**src/rtl/nco_phase_sine_if.sv**
```systemverilog
// Tuning-word handshake, divided sample clock and sample outputs of the NCO core.
// master drives the tuning word and sample clock; slave is the NCO itself.
interface nco_phase_sine_if #(
  parameter int PHASE_WIDTH = 24,
  parameter int AMP_WIDTH   = 12
);
  logic                        sample_clk_in;
  logic [PHASE_WIDTH-1:0]      ftw_in;
  logic                        ftw_valid;
  logic                        ftw_ready;
  logic [PHASE_WIDTH-1:0]      phase_out;
  logic signed [AMP_WIDTH-1:0] sine_out;
  logic                        sine_valid;

  modport master (
    output sample_clk_in, ftw_in, ftw_valid,
    input  ftw_ready, phase_out, sine_out, sine_valid
  );

  modport slave (
    input  sample_clk_in, ftw_in, ftw_valid,
    output ftw_ready, phase_out, sine_out, sine_valid
  );
endinterface

```
**src/rtl/nco_phase_sine.sv**
```systemverilog
// NCO: edge-detected sample clock advances a phase accumulator; quarter-wave LUT gives a signed sine 3 cycles later.
// Optional LUT-address dither with a 16-bit LFSR when NCO_PHASE_DITHER_EN is defined.
module nco_phase_sine #(
  parameter int PHASE_WIDTH    = 24,
  parameter int LUT_ADDR_WIDTH = 8,
  parameter int AMP_WIDTH      = 12
) (
  input  logic            clk_in,
  input  logic            rst,
  nco_phase_sine_if.slave bus
);
  localparam int LUT_DEPTH = 32'd1 << LUT_ADDR_WIDTH;
  localparam int MAG_WIDTH = AMP_WIDTH - 1;
  localparam int TOP_WIDTH = LUT_ADDR_WIDTH + 2;

  typedef logic [PHASE_WIDTH-1:0] phase_t;
  typedef logic [MAG_WIDTH-1:0]   mag_t;

  // Sample i sits at the centre of its bin, so the table never hits zero or needs a duplicate peak.
  function automatic mag_t lut_entry(input int i);
    real amp;
    real ang;
    amp = (2.0 ** (AMP_WIDTH - 1)) - 1.0;
    ang = 3.14159265358979323846 / 2.0 * (real'(i) + 0.5) / (2.0 ** LUT_ADDR_WIDTH);
    return mag_t'($rtoi(amp * $sin(ang) + 0.5));
  endfunction

  mag_t lut_rom [LUT_DEPTH];
  for (genvar g = 0; g < LUT_DEPTH; g++) begin : g_lut
    assign lut_rom[g] = lut_entry(g);
  end

  logic   sample_prev_q, sample_prev_d;
  phase_t phase_q, phase_d;
  phase_t active_ftw_q, active_ftw_d;
  phase_t pending_ftw_q, pending_ftw_d;
  logic   pending_full_q, pending_full_d;
  logic   sample_event;
  logic   ftw_take;

  logic   stage1_valid_q, stage1_valid_d;
  logic   stage2_valid_q, stage2_valid_d;
  mag_t   lut_mag_q, lut_mag_d;
  logic   negate_q, negate_d;
  logic   sine_valid_q, sine_valid_d;
  logic signed [AMP_WIDTH-1:0] sine_out_q, sine_out_d;
  logic signed [AMP_WIDTH-1:0] sine_mag;

  logic [TOP_WIDTH-1:0]      lut_top;
  logic [1:0]                quadrant;
  logic [LUT_ADDR_WIDTH-1:0] lut_idx;

  // A pending word is only consumed by an event; a capture in the same cycle waits for the next one.
  always_comb begin
    sample_event   = bus.sample_clk_in & ~sample_prev_q;
    ftw_take       = bus.ftw_valid & ~pending_full_q;
    sample_prev_d  = bus.sample_clk_in;
    phase_d        = phase_q;
    active_ftw_d   = active_ftw_q;
    pending_ftw_d  = pending_ftw_q;
    pending_full_d = pending_full_q;
    if (sample_event) begin
      if (pending_full_q) begin
        phase_d        = phase_q + pending_ftw_q;
        active_ftw_d   = pending_ftw_q;
        pending_full_d = 1'b0;
      end else begin
        phase_d        = phase_q + active_ftw_q;
      end
    end else begin
      phase_d = phase_q;
    end
    if (ftw_take) begin
      pending_ftw_d  = bus.ftw_in;
      pending_full_d = 1'b1;
    end else begin
      pending_ftw_d  = pending_ftw_q;
    end
  end

`ifdef NCO_PHASE_DITHER_EN
  localparam int LOW_WIDTH   = PHASE_WIDTH - TOP_WIDTH;
  localparam int DITHER_W    = (LOW_WIDTH < 16) ? LOW_WIDTH : 16;
  localparam logic [15:0] DITHER_MASK = 16'((32'd1 << DITHER_W) - 32'd1);

  logic [15:0]          lfsr_q, lfsr_d;
  logic [LOW_WIDTH-1:0] dither_low;
  logic                 dither_carry;

  // Only the carry of the dither into the LUT-address bits matters, so no full-width sum is built.
  always_comb begin
    if (sample_event) begin
      lfsr_d = {lfsr_q[14:0], lfsr_q[15] ^ lfsr_q[13] ^ lfsr_q[12] ^ lfsr_q[10]};
    end else begin
      lfsr_d = lfsr_q;
    end
    dither_low   = LOW_WIDTH'(lfsr_q & DITHER_MASK);
    dither_carry = (dither_low > ~phase_q[LOW_WIDTH-1:0]);
    lut_top      = phase_q[PHASE_WIDTH-1 -: TOP_WIDTH] + {{(TOP_WIDTH-1){1'b0}}, dither_carry};
  end

  always_ff @(posedge clk_in or posedge rst) begin
    if (rst) begin
      lfsr_q <= 16'hACE1;
    end else begin
      lfsr_q <= lfsr_d;
    end
  end
`else
  always_comb begin
    lut_top = phase_q[PHASE_WIDTH-1 -: TOP_WIDTH];
  end
`endif

  // Quarter-wave fold: odd quadrants mirror the index, the upper half-cycle negates.
  always_comb begin
    quadrant       = lut_top[TOP_WIDTH-1 -: 2];
    if (quadrant[0]) begin
      lut_idx = ~lut_top[LUT_ADDR_WIDTH-1:0];
    end else begin
      lut_idx = lut_top[LUT_ADDR_WIDTH-1:0];
    end
    stage1_valid_d = sample_event;
    stage2_valid_d = stage1_valid_q;
    sine_valid_d   = stage2_valid_q;
    if (stage1_valid_q) begin
      lut_mag_d = lut_rom[lut_idx];
      negate_d  = quadrant[1];
    end else begin
      lut_mag_d = lut_mag_q;
      negate_d  = negate_q;
    end
    sine_mag = {1'b0, lut_mag_q};
    if (stage2_valid_q) begin
      sine_out_d = negate_q ? -sine_mag : sine_mag;
    end else begin
      sine_out_d = sine_out_q;
    end
  end

  always_ff @(posedge clk_in or posedge rst) begin
    if (rst) begin
      sample_prev_q  <= 1'b1;
      phase_q        <= '0;
      active_ftw_q   <= '0;
      pending_ftw_q  <= '0;
      pending_full_q <= 1'b0;
      stage1_valid_q <= 1'b0;
      stage2_valid_q <= 1'b0;
      lut_mag_q      <= '0;
      negate_q       <= 1'b0;
      sine_valid_q   <= 1'b0;
      sine_out_q     <= '0;
    end else begin
      sample_prev_q  <= sample_prev_d;
      phase_q        <= phase_d;
      active_ftw_q   <= active_ftw_d;
      pending_ftw_q  <= pending_ftw_d;
      pending_full_q <= pending_full_d;
      stage1_valid_q <= stage1_valid_d;
      stage2_valid_q <= stage2_valid_d;
      lut_mag_q      <= lut_mag_d;
      negate_q       <= negate_d;
      sine_valid_q   <= sine_valid_d;
      sine_out_q     <= sine_out_d;
    end
  end

  assign bus.ftw_ready  = ~pending_full_q;
  assign bus.phase_out  = phase_q;
  assign bus.sine_out   = sine_out_q;
  assign bus.sine_valid = sine_valid_q;
endmodule

```
**src/flat_wrapper.sv**
```systemverilog
// flat-port wrapper written by rule: the top's interface ports become plain ports
module nco_phase_sine_flat 
#(
  parameter int PHASE_WIDTH    = 24,
  parameter int LUT_ADDR_WIDTH = 8,
  parameter int AMP_WIDTH      = 12
)
  (clk_in, rst, bus_sample_clk_in, bus_ftw_in, bus_ftw_valid, bus_ftw_ready, bus_phase_out, bus_sine_out, bus_sine_valid);
  nco_phase_sine_if #(.PHASE_WIDTH(PHASE_WIDTH), .AMP_WIDTH(AMP_WIDTH)) bus_i ();
  input  logic clk_in;
  input  logic rst;
  input wire logic [$bits(bus_i.sample_clk_in)-1:0] bus_sample_clk_in;
  input wire logic [$bits(bus_i.ftw_in)-1:0] bus_ftw_in;
  input wire logic [$bits(bus_i.ftw_valid)-1:0] bus_ftw_valid;
  output wire logic [$bits(bus_i.ftw_ready)-1:0] bus_ftw_ready;
  output wire logic [$bits(bus_i.phase_out)-1:0] bus_phase_out;
  output wire logic [$bits(bus_i.sine_out)-1:0] bus_sine_out;
  output wire logic [$bits(bus_i.sine_valid)-1:0] bus_sine_valid;
  assign bus_i.sample_clk_in = bus_sample_clk_in;
  assign bus_i.ftw_in = bus_ftw_in;
  assign bus_i.ftw_valid = bus_ftw_valid;
  assign bus_ftw_ready = bus_i.ftw_ready;
  assign bus_phase_out = bus_i.phase_out;
  assign bus_sine_out = bus_i.sine_out;
  assign bus_sine_valid = bus_i.sine_valid;
  nco_phase_sine #(.PHASE_WIDTH(PHASE_WIDTH), .LUT_ADDR_WIDTH(LUT_ADDR_WIDTH), .AMP_WIDTH(AMP_WIDTH)) u_core (.clk_in(clk_in), .rst(rst), .bus(bus_i));
endmodule
```
**config.mk**
```make
export PLATFORM = ihp-sg13g2
export DESIGN_NAME = nco_phase_sine_flat
export DESIGN_NICKNAME = d
export VERILOG_FILES = /design/src/rtl/nco_phase_sine_if.sv /design/src/rtl/nco_phase_sine.sv /design/src/flat_wrapper.sv
export SDC_FILE = /design/constraint.sdc
export NUM_CORES = 1
export LEC_CHECK = 0
export ABC_AREA = 1
export BUFFER_PORTS_ARGS = -buffer_cell sg13g2_buf_4
export CAP_MARGIN = 0
export CORE_ASPECT_RATIO = 1.5
export CORE_MARGIN = 24
export CORE_UTILIZATION = 46
export DETAILED_ROUTE_END_ITERATION = 16
export PLACE_DENSITY = 0.7
export SKIP_LAST_GASP = 1
export SLEW_MARGIN = 20
export SYNTH_ARGS = -nofsm -noshare
export SYNTH_HDL_FRONTEND = slang
export SYNTH_SLANG_ARGS = --single-unit
```
**constraint.sdc**
```tcl
create_clock -name clk_in -period 2.7 [get_ports clk_in]
set_clock_uncertainty 0.15 [all_clocks]
set_input_delay 0.135 -clock clk_in [delete_from_list [all_inputs] [get_ports clk_in]]
set_output_delay 0.135 -clock clk_in [all_outputs]
set_load 0.01 [all_outputs]
```
# After elaboration in Yosys (flattened, before gate mapping)

Memories as Yosys holds them, arrays and structs flattened. A register that Yosys moved wholly into a read port is not among the register bits.
Index checks and enable logic that the tools add are counted.

$add $sub $neg: 3
Multiplexer cells: 5
Bitwise gates (word level): 6
Reduce and logical (&&, ||, !) cells: 2

Operators with widths:

| operator                           | count |
|---|---|
| 24-bit adder                       | 2 |
| 24-bit two-way mux                 | 1 |
| 12-bit two-way mux                 | 1 |
| 11-bit negation with 12-bit output | 1 |
| 8-bit inverter with 9-bit output   | 1 |
| 8-bit two-way mux                  | 1 |
| 8-bit inverter                     | 1 |
| 1-bit AND                          | 2 |
| 1-bit two-way mux                  | 2 |
| 1-bit inverter                     | 2 |
| 2-bit AND reduction                | 1 |
| 2-bit nonzero test                 | 1 |

Register bits: 90
Memory bits (read-only): 2816
Bits of input ports: 28
Output and inout port bits: 38
Word-level logic and storage cells: 27
Memories: 1

Memories:

| memory          | depth | bits a word | rd ports | clocked after Yosys merged registers in | wr ports | line                  | text |
|---|---|---|---|---|---|---|---|
| (no name shown) | 256   | 11          | 1        | 1                                       | 0        | nco_phase_sine.sv:127 | `lut_mag_d = lut_rom[lut_idx];` |

# Logic depth before layout (Yosys ltp)

Gate-level depths: netlist (run 1).

Depth in word-level cells: 4
Mapped depth: 32
Depth with buffers taken out: 32

# Least setup slack after synthesis (run 1)

No wires, ideal clock.

Kind: flip-flop to flip-flop
Start point: register u_core.pending_full_q
End point: register u_core.phase_q[22] (netlist: u_core.bus.phase_out[22])
Arrival: 2044 ps
Path slack: 387 ps
Cell stages (with the launch flop): 31
Buffers on the path: 1
Path through: dfrbpq_1 buf_16 nand2_2 nand2_2 nand2_2 o21ai_1 nand2_2 nand2_2 nand2_2 nand2_2 nand2_2 nand3_1 nand3_1 nand2_2 nand3_1 nand2_2 nand2b_2 nand2_2 nand3_1 nand2_2 nand3_1 nand2_2 nand3_1 nand2_2 nand3_1 nand2_2 nand2_2 nand2_1 nand2_2 nand3_1 nand2_2

RTL lines:

| element                  | line                  | text |
|---|---|---|
| start: declaration       | nco_phase_sine.sv:37  | `logic pending_full_q, pending_full_d;` |
| start signal: assignment | nco_phase_sine.sv:159 | `pending_full_q <= pending_full_d;` |
| end signal: assignment   | nco_phase_sine.sv:156 | `phase_q <= phase_d;` |
| end: declaration         | nco_phase_sine.sv:34  | `phase_t phase_q, phase_d;` |

# Final worst setup path (run 1)

Start point: register u_core.pending_full_q
End point: register u_core.phase_q[9] (netlist: u_core.bus.phase_out[9])

Word-level cells in the longest chain between the ends: 1

Ends and longest elaborated chain:

| element            | line                 | text |
|---|---|---|
| 24-bit two-way mux | nco_phase_sine.sv:63 | `if (pending_full_q) begin` |

Every way passes these cells.
A chain may end at the register's enable or synchronous reset.

==> results.py, run 1 <==
metrics = {
    "status": {
        "status": "finished, violations left",
        "violations": "max-fanout violations",
    },
    "clock_tree": {
        "cts_made_buffers": 17,
        "tritoncts": "built",
        "cts.sinks": 101,
        "clock_latency_ps": 290,
        "h-tree-depth": 4,
        "root_buffer": "buf_8",
        "clkTransAtPathRegs_ps": 30,
        "cts_max_path_buffers": 2,
    },
    "timing": {
        "setup_viol": 0,
        "slew_headroom_pct": 86.51,
        "rsz0062_at_grt": "yes",
        "worst_pin_slew_ps": 338.2,
        "max_freq_mhz": 386.5,
        "worst_slack_ps": 112.8,
        "timing.final.crit_share_pct": 95.82,
        "whs_ps": 85.05,
        "drv_fanout": 1,
        "period_needed_ps": 2587,
        "hold_viol": 0,
        "slew_viol_final": 0,
    },
    "setup_path": {
        "worstPathRequired_ps": 2710,
        "endpoint_kind": "flip-flop",
        "cp_slowest_cell": "dfrbpq_2",
        "cp.arrival_ps": 2600,
        "crit_fanout": 7,
        "cpMostUsedCell": "buf_1",
        "critPathKind": "reg2reg",
        "crit_path_start_kind": "flip-flop",
        "crit_path_max_incr_delay_ps": 240,
    },
    "floorplan": {
        "nWellTaps": 0,
        "core_area_um2": 27410,
        "die_area_um2": 46930,
        "rows": 53,
        "chipHeight_um": 253.6,
        "io_pins": 66,
        "die_w_um": 185.1,
        "start_util_pct": 47.30,
    },
    "detailed_routing": {
        "wl_per_cell_um": 23.78,
        "routed_wl_um": 29390,
        "vias": 7455,
        "first_pass_iters": 5,
        "route.detailed.drc": 0,
        "ant_nets": 0,
        "avgViaCountPerCell": 6.032,
        "dr.first_iter.drc_count": 545,
    },
    "finish": {
        "stdcell_count": 1236,
        "syn_to_final_growth_pct": 21.13,
        "fin_nets": 1255,
        "design_area_um2": 15700,
        "ff_latch_area_um2": 4952,
        "fillCellCount": 1564,
        "multi_input_area_um2": 6965,
        "layout-drive-gt1-share_pct": 10.68,
        "insertedDiodeCount": 0,
    },
    "grt": {
        "antenna_found_initial": 0,
        "track_usage_pct": 8.539,
        "grt_pass1_vias": 7025,
        "overflow": 0,
        "grt_pass1_wl_um": 46370,
        "grt_max_degree": 17,
    },
    "place": {
        "dp.cells": 1154,
        "post-place-ws_ps": 126.3,
        "hpwl_um": 23770,
        "io_buffers": 65,
        "placed_cell_area_um2": 14250,
        "place.gp.congestion": 0.5799,
    },
    "synthesis": {
        "ys_ff_latch": 101,
        "synthesis.nets": 1065,
        "synthCells": 1037,
        "synth_area_um2": 12960,
        "ys_types": 28,
        "ys_seq_area_share_pct": 38.17,
        "ys_warn_count": 1,
        "syn_avg_cell_area_um2": 12.50,
    },
    "flow_run": {
        "cap_viol_max_count": 0,
    },
    "worst_hold_path": {
        "hp-class": "in2async",
    },
}
==> logic make-up (layout without fill, tap and decap cells) <==
group	count (synthesis)	after routing	synth area share, %
mux	26	26	3.639
simple gates	464	464	28.76
xor+xnor	33	33	3.695
flops	101	101	38.17
compound gates	242	242	17.49
buf+inv	171	370	8.244
==> final cells by class <==
cell class	instances	area share (%)
clock buffers	17	4.772
multi-input cells	765	44.36
flip-flops and latches	101	31.53
clock inverters	11	0.3813
repair buffers	217	14.56
inverters	125	4.402
==> final timing paths <==
check                                       from                        to  slack, ps  cells after the start
setup reg to reg           u_core.pending_full_q   u_core.bus.phase_out[9]        110                     29
setup / recovery           u_core.pending_full_q   u_core.bus.phase_out[9]        110                     29
max in group asynchronous                    rst  u_core.bus.phase_out[17]       1780                      5
min in group clk_in                bus_ftw_valid   u_core.pending_ftw_q[6]         90                      3
hold / removal                               rst      u_core.sample_prev_q         90                      3
hold reg to reg            u_core.stage1_valid_q       u_core.sine_valid_d        140                      0
==> through the flow <==
step / utilization, % / setup TNS [ps]
2_1_floorplan: - / 0
3_3_place_gp: 51.98 / 0
3_5_place_dp: 51.98 / 0
4_1_cts: 56.43 / 0
5_1_grt: 57.30 / -189.0
6_report: 57.30 / 0
==> worst max-delay path, delay by kind of cell (launching register included) <==
family	cells	cell delay [ps]
compound gates	2	120
buf+inv	15	1120
simple gates	11	650
xor+xnor	1	190
flops	1	240
==> cell usage after synthesis <==
cell type | count | share of area [%]
nand3_1 | 60 | 4.2
a21oi_1 | 108 | 7.6
nor3_1 | 11 | 0.77
inv_4 | 2 | 0.17
nand2b_1 | 13 | 0.91
and2_1 | 3 | 0.21
xnor2_1 | 27 | 3.0
mux2_1 | 26 | 3.6
inv_1 | 123 | 5.2
dfrbpq_1 | 101 | 38
nor4_1 | 1 | 0.084
buf_2 | 3 | 0.21
a221oi_1 | 7 | 0.78
or2_1 | 18 | 1.3
nand2_1 | 167 | 9.3
nand2_2 | 32 | 2.7
nor2b_2 | 1 | 0.098
buf_1 | 42 | 2.4
xor2_1 | 6 | 0.67
nand3b_1 | 6 | 0.59
nor2b_1 | 1 | 0.070
nand4_1 | 1 | 0.084
a21o_1 | 3 | 0.29
nand2b_2 | 1 | 0.11
o21ai_1 | 111 | 7.8
nor2_1 | 149 | 8.3
buf_16 | 1 | 0.35
a22oi_1 | 13 | 1.1
==> per-layer routing <==
metal	GRT usage, %	up-vias	wire (um)
Metal3	10.99	382	10690
Metal5	0	-	32
Metal1	-	3840	-
Metal4	1.457	8	3067
Metal2	23.07	3225	15600
==> registers in the layout (all words and copies together), names as in the netlist, 11 cells and up <==
signal and flops:
u_core.lut_mag_q 11, u_core.active_ftw_q 24, u_core.bus.phase_out 24, u_core.bus.sine_out 12, u_core.pending_ftw_q 24
==> layout by cell type, fill, tap and decap left out, drive strengths merged <==
master       count
nor2           149
mux2            26
o21ai          111
or2             18
dfrbpq         101
and2             3
a21o             3
dlygate4sd3     25
nand3b           6
nand4            1
nand2b          14
nor3            11
nand3           60
nor4             1
nor2b            2
xor2             6
buf            209
nand2          199
a22oi           13
xnor2           27
inv            136
a221oi           7
a21oi          108
==> what timing repair did <==
action | in CTS | in global routing
hold buffers | 25 | 0
endpoints found under the hold margin | 25 | 0
setup buffers | 0 | 29
gates resized for setup | 0 | 11
setup endpoints to repair | 0 | 4
Power of run 1 is not shown: default switching activity piles up to over one toggle a cycle in this logic, so the estimate is an artifact.
==> run 2, diff against run 1 <==
CORE_UTILIZATION = 45   (was 46)
PLACE_DENSITY = 0.69   (was 0.7)
==> results.py, run 2 (synthesis results as in run 1) <==
metrics = {
    "timing": {
        "worst_pin_slew_ps": 385.1,
        "period_needed_ps": 2540,
        "slew_headroom_pct": 84.64,
        "hold_viol": 0,
        "rsz0062_at_grt": "yes",
        "setup_viol": 0,
        "max_freq_mhz": 393.7,
        "worst_slack_ps": 160.3,
        "timing.final.crit_share_pct": 94.06,
        "drv_fanout": 1,
        "slew_viol_final": 0,
    },
    "detailed_routing": {
        "routed_wl_um": 29200,
        "route.detailed.drc": 0,
        "drt-metal2-wl_um": 15280,
        "routed-wl-metal4_um": 3242,
        "vias": 7399,
        "first_pass_iters": 4,
        "ant_nets": 0,
        "avgViaCountPerCell": 6.105,
        "dr.first_iter.drc_count": 515,
        "wl_metal3_um": 10640,
        "wl_per_cell_um": 24.09,
    },
    "setup_path": {
        "crit_fanout": 8,
        "worstPathRequired_ps": 2720,
        "r2r_cells": 26,
        "endpoint_kind": "flip-flop",
        "crit_path_max_incr_delay_ps": 230,
        "critPathKind": "reg2reg",
        "r2r-start": "u_core.pending_full_q",
        "worstReg2RegEnd": "u_core.bus.phase_out[22]",
        "cpMostUsedCell": "nand2_2",
        "cp.arrival_ps": 2560,
        "crit_path_start_kind": "flip-flop",
        "reg2reg_slack_ps": 160,
        "cp_slowest_cell": "dfrbpq_2",
    },
    "finish": {
        "final_common_cell": "nand2_1",
        "final_util_pct": 55.09,
        "insertedDiodeCount": 0,
        "stdcell_count": 1212,
        "layout-drive-gt1-share_pct": 10.81,
        "final_cell_mix": "nand2_1, nor2_1, inv_1, o21ai_1, a21oi_1",
        "syn_to_final_growth_pct": 19.90,
        "fin_nets": 1231,
        "design_area_um2": 15540,
    },
    "status": {
        "status": "finished, violations left",
        "violations": "max-fanout violations",
    },
    "grt": {
        "grt_pass1_vias": 7018,
        "track_usage_pct": 8.256,
        "grt_pass1_wl_um": 45590,
        "antenna_found_initial": 0,
        "overflow": 0,
        "grt_max_degree": 17,
    },
    "place": {
        "place.gp.congestion": 0.5667,
        "io_buffers": 65,
        "placed_cell_area_um2": 14160,
        "dp.cells": 1142,
        "hpwl_um": 23430,
        "post-place-ws_ps": 109.9,
    },
    "floorplan": {
        "start_util_pct": 45.94,
        "nWellTaps": 0,
        "die_w_um": 186.6,
        "chipHeight_um": 255.9,
        "io_pins": 66,
        "die_area_um2": 47740,
        "rows": 54,
        "core_area_um2": 28220,
    },
    "flow_run": {
        "cap_viol_max_count": 0,
    },
    "clock_tree": {
        "cts.sinks": 101,
        "h-tree-depth": 4,
        "clock_latency_ps": 290,
        "cts_made_buffers": 17,
        "clkTransAtPathRegs_ps": 30,
        "tritoncts": "built",
        "cts_max_path_buffers": 2,
        "root_buffer": "buf_8",
    },
    "worst_hold_path": {
        "hp-class": "in2async",
    },
}
-- run 2: what timing repair did --
item / 4_1_cts / 5_1_grt
gates resized for setup: 0 / 9
setup buffers: 0 / 16
hold buffers: 26 / 0
setup endpoints to repair: 0 / 5
hold endpoints to repair: 26 / 0
-- run 2: critical path: cells and delay by family (launching register included) --
kind,cells,cell delay (ps)
compound gates,1,170
xor+xnor,1,200
simple gates,24,1690
flops,1,230
-- run 2: how the worst max path moves through the flow --
stage	from	to	slack [ps]	cells past startpoint
2_1_floorplan	u_core.pending_full_q	u_core.bus.phase_out[22]	390	30
3_3_place_gp	u_core.pending_full_q	u_core.bus.phase_out[22]	170	30
3_5_place_dp	u_core.pending_full_q	u_core.bus.phase_out[22]	110	25
4_1_cts	u_core.pending_full_q	u_core.bus.phase_out[22]	80	23
5_1_grt	u_core.pending_full_q	u_core.bus.phase_out[22]	-90	27
6_report	u_core.pending_full_q	u_core.bus.phase_out[22]	160	26
-- run 2: area by class of cell --
type	instances	area (um2)
multi-input cells	765	6969
repair buffers	193	2125
clock inverters	11	59.88
flip-flops and latches	101	4950
clock buffers	17	749.3
inverters	125	691.3
fillers	1617	12670
-- run 2: stage by stage --
stage	hold slack, ps	setup TNS [ps]
final	60.62	0
after global routing	64.59	-219.4
after CTS	57.20	0
after detailed placement	115.3	0
after global placement	113.7	0
after floorplan	35.84	0
-- run 2: routing by layer --
layer   global-route usage (%)  up-vias  share of wire (%)
Metal1                       -     3796                  -
Metal2                   22.10     3231                 52
Metal3                   10.68      365                 36
Metal4                   1.588        7                 11
Metal5                       0        -               0.13
Power of run 2 is left out for the same reason.
==> run 3, diff against run 2 <==
CORE_ASPECT_RATIO = not set   (was 1.5)
SETUP_SLACK_MARGIN = 0.3   (was not set)
==> results.py, run 3 (synthesis results as in run 1) <==
metrics = {
    "finish": {
        "fin_nets": 1317,
        "final_cell_mix": "buf_1, nand2_1, nor2_1, inv_1, o21ai_1",
        "insertedDiodeCount": 0,
        "design_area_um2": 16230,
        "layout-drive-gt1-share_pct": 10.79,
        "final_common_cell": "buf_1",
        "syn_to_final_growth_pct": 25.18,
    },
    "timing": {
        "period_needed_ps": 2817,
        "setup_viol": 2,
        "slew_viol_final": 0,
        "hold_viol": 0,
        "drv_fanout": 1,
        "worst_pin_slew_ps": 399.6,
        "slew_headroom_pct": 84.06,
        "worst_slack_ps": -116.7,
        "timing.final.crit_share_pct": 104.3,
        "max_freq_mhz": 355.0,
        "rsz0062_at_grt": "yes",
    },
    "setup_path": {
        "reg2reg_slack_ps": -120,
        "endpoint_kind": "flip-flop",
        "cp_slowest_cell": "dfrbpq_2",
        "worstReg2RegEnd": "u_core.bus.phase_out[2]",
        "crit_start": "u_core.pending_full_q",
        "crit_path_max_incr_delay_ps": 210,
        "cp_num_buf_inv": 24,
        "critPathKind": "reg2reg",
        "crit_family": "buffers and inverters",
        "cpMostUsedCell": "buf_1",
        "r2r-start": "u_core.pending_full_q",
        "crit_fanout": 6,
        "crit_path_start_kind": "flip-flop",
        "worstPathRequired_ps": 2720,
        "cp.arrival_ps": 2830,
        "r2r_cells": 31,
    },
    "worst_hold_path": {
        "hp-class": "in2reg",
        "min_to": "u_core.pending_ftw_q[4]",
        "hold_depth": 3,
        "hp-start": "bus_ftw_valid",
    },
    "clock_tree": {
        "cts.sinks": 101,
        "root_buffer": "buf_8",
        "h-tree-depth": 4,
        "clkTransAtPathRegs_ps": 30,
        "cts_max_path_buffers": 2,
        "cts_made_buffers": 17,
        "tritoncts": "built",
        "clock_latency_ps": 300,
    },
    "place": {
        "hpwl_um": 22890,
        "place.gp.congestion": 0.5326,
        "placed_cell_area_um2": 14170,
        "io_buffers": 65,
    },
    "detailed_routing": {
        "ant_nets": 0,
        "route.detailed.drc": 0,
        "first_pass_iters": 4,
        "avgViaCountPerCell": 6.129,
        "dr.first_iter.drc_count": 553,
        "vias": 7956,
        "wl_per_cell_um": 24.22,
        "routed_wl_um": 31430,
    },
    "floorplan": {
        "die_w_um": 217.7,
        "core_area_um2": 28180,
        "io_pins": 66,
        "chipHeight_um": 217.7,
        "rows": 44,
        "nWellTaps": 0,
        "start_util_pct": 46.00,
        "die_area_um2": 47410,
    },
    "grt": {
        "grt_pass1_wl_um": 49080,
        "antenna_found_initial": 0,
        "grt_max_degree": 17,
        "grt_pass1_vias": 7676,
        "overflow": 0,
        "track_usage_pct": 8.673,
    },
    "flow_run": {
        "cap_viol_max_count": 0,
    },
    "status": {
        "violations": "max-fanout violations, negative setup slack",
        "status": "finished, violations left",
    },
}
==> run 3: changes by cell type in the layout (fill, tap and decap cells not counted), sizes merged <==
| cell | previous run | this run |
|---|---|---|
| buf | 184 | 270 |
==> run 3: how the worst max path moves through the flow <==
| stage | end | slack, ps | cells after the start |
|---|---|---|---|
| floorplan | u_core.bus.phase_out[22] | 390 | 30 |
| global placement | u_core.bus.phase_out[22] | 150 | 26 |
| detailed placement | u_core.bus.phase_out[22] | 80 | 26 |
| CTS | u_core.bus.phase_out[22] | 250 | 29 |
| global route | u_core.bus.phase_out[2] | -260 | 32 |
| finish | u_core.bus.phase_out[2] | -120 | 31 |
==> run 3: repair_timing <==
item,in CTS,in global routing
hold endpoints to repair,26,0
setup buffers,73,27
hold buffers,26,0
endpoints found under the setup margin,5,14
pin swaps,7,7
gates resized for setup,9,17
==> run 3: final cells by class <==
class	instances	area, um2
inverters	125	698.5
clock buffers	17	749.3
repair buffers	279	2781
clock inverters	11	59.88
fillers	1575	11950
flip-flops and latches	101	4950
multi-input cells	765	6989
==> run 3: layer usage <==
metal | routed length (um) | GRT usage (%) | part of all wire [%]
Metal5 | 29 | 0 | 0.092
Metal4 | 2897 | 0.7190 | 9.2
Metal3 | 12760 | 12.88 | 41
Metal2 | 15750 | 22.20 | 50
==> run 3: worst register-to-register path, delay by kind of cell (launching register included) <==
kind,cells,stage delay (ps)
DFF,1,210
AOI/OAI and AO/OA,4,420
buffers and inverters,24,1690
and+or+nand+nor,3,200
==> run 3: metrics by stage <==
step | hold slack (ps) | utilization, % | setup TNS, ps | std cells | worst slack (ps)
5_1_grt | 102.9 | 57.58 | -794.9 | 1298 | -261.3
3_5_place_dp | 119.9 | 50.28 | 0 | 1144 | 79.86
2_1_floorplan | 35.84 | - | 0 | 1037 | 387.3
6_report | 108.9 | 57.58 | -153.2 | 1298 | -116.7
3_3_place_gp | 113.0 | 50.28 | 0 | 1144 | 155.0
4_1_cts | 78.56 | 56.66 | 0 | 1271 | 253.6
Power of run 3 is left out for the same reason.
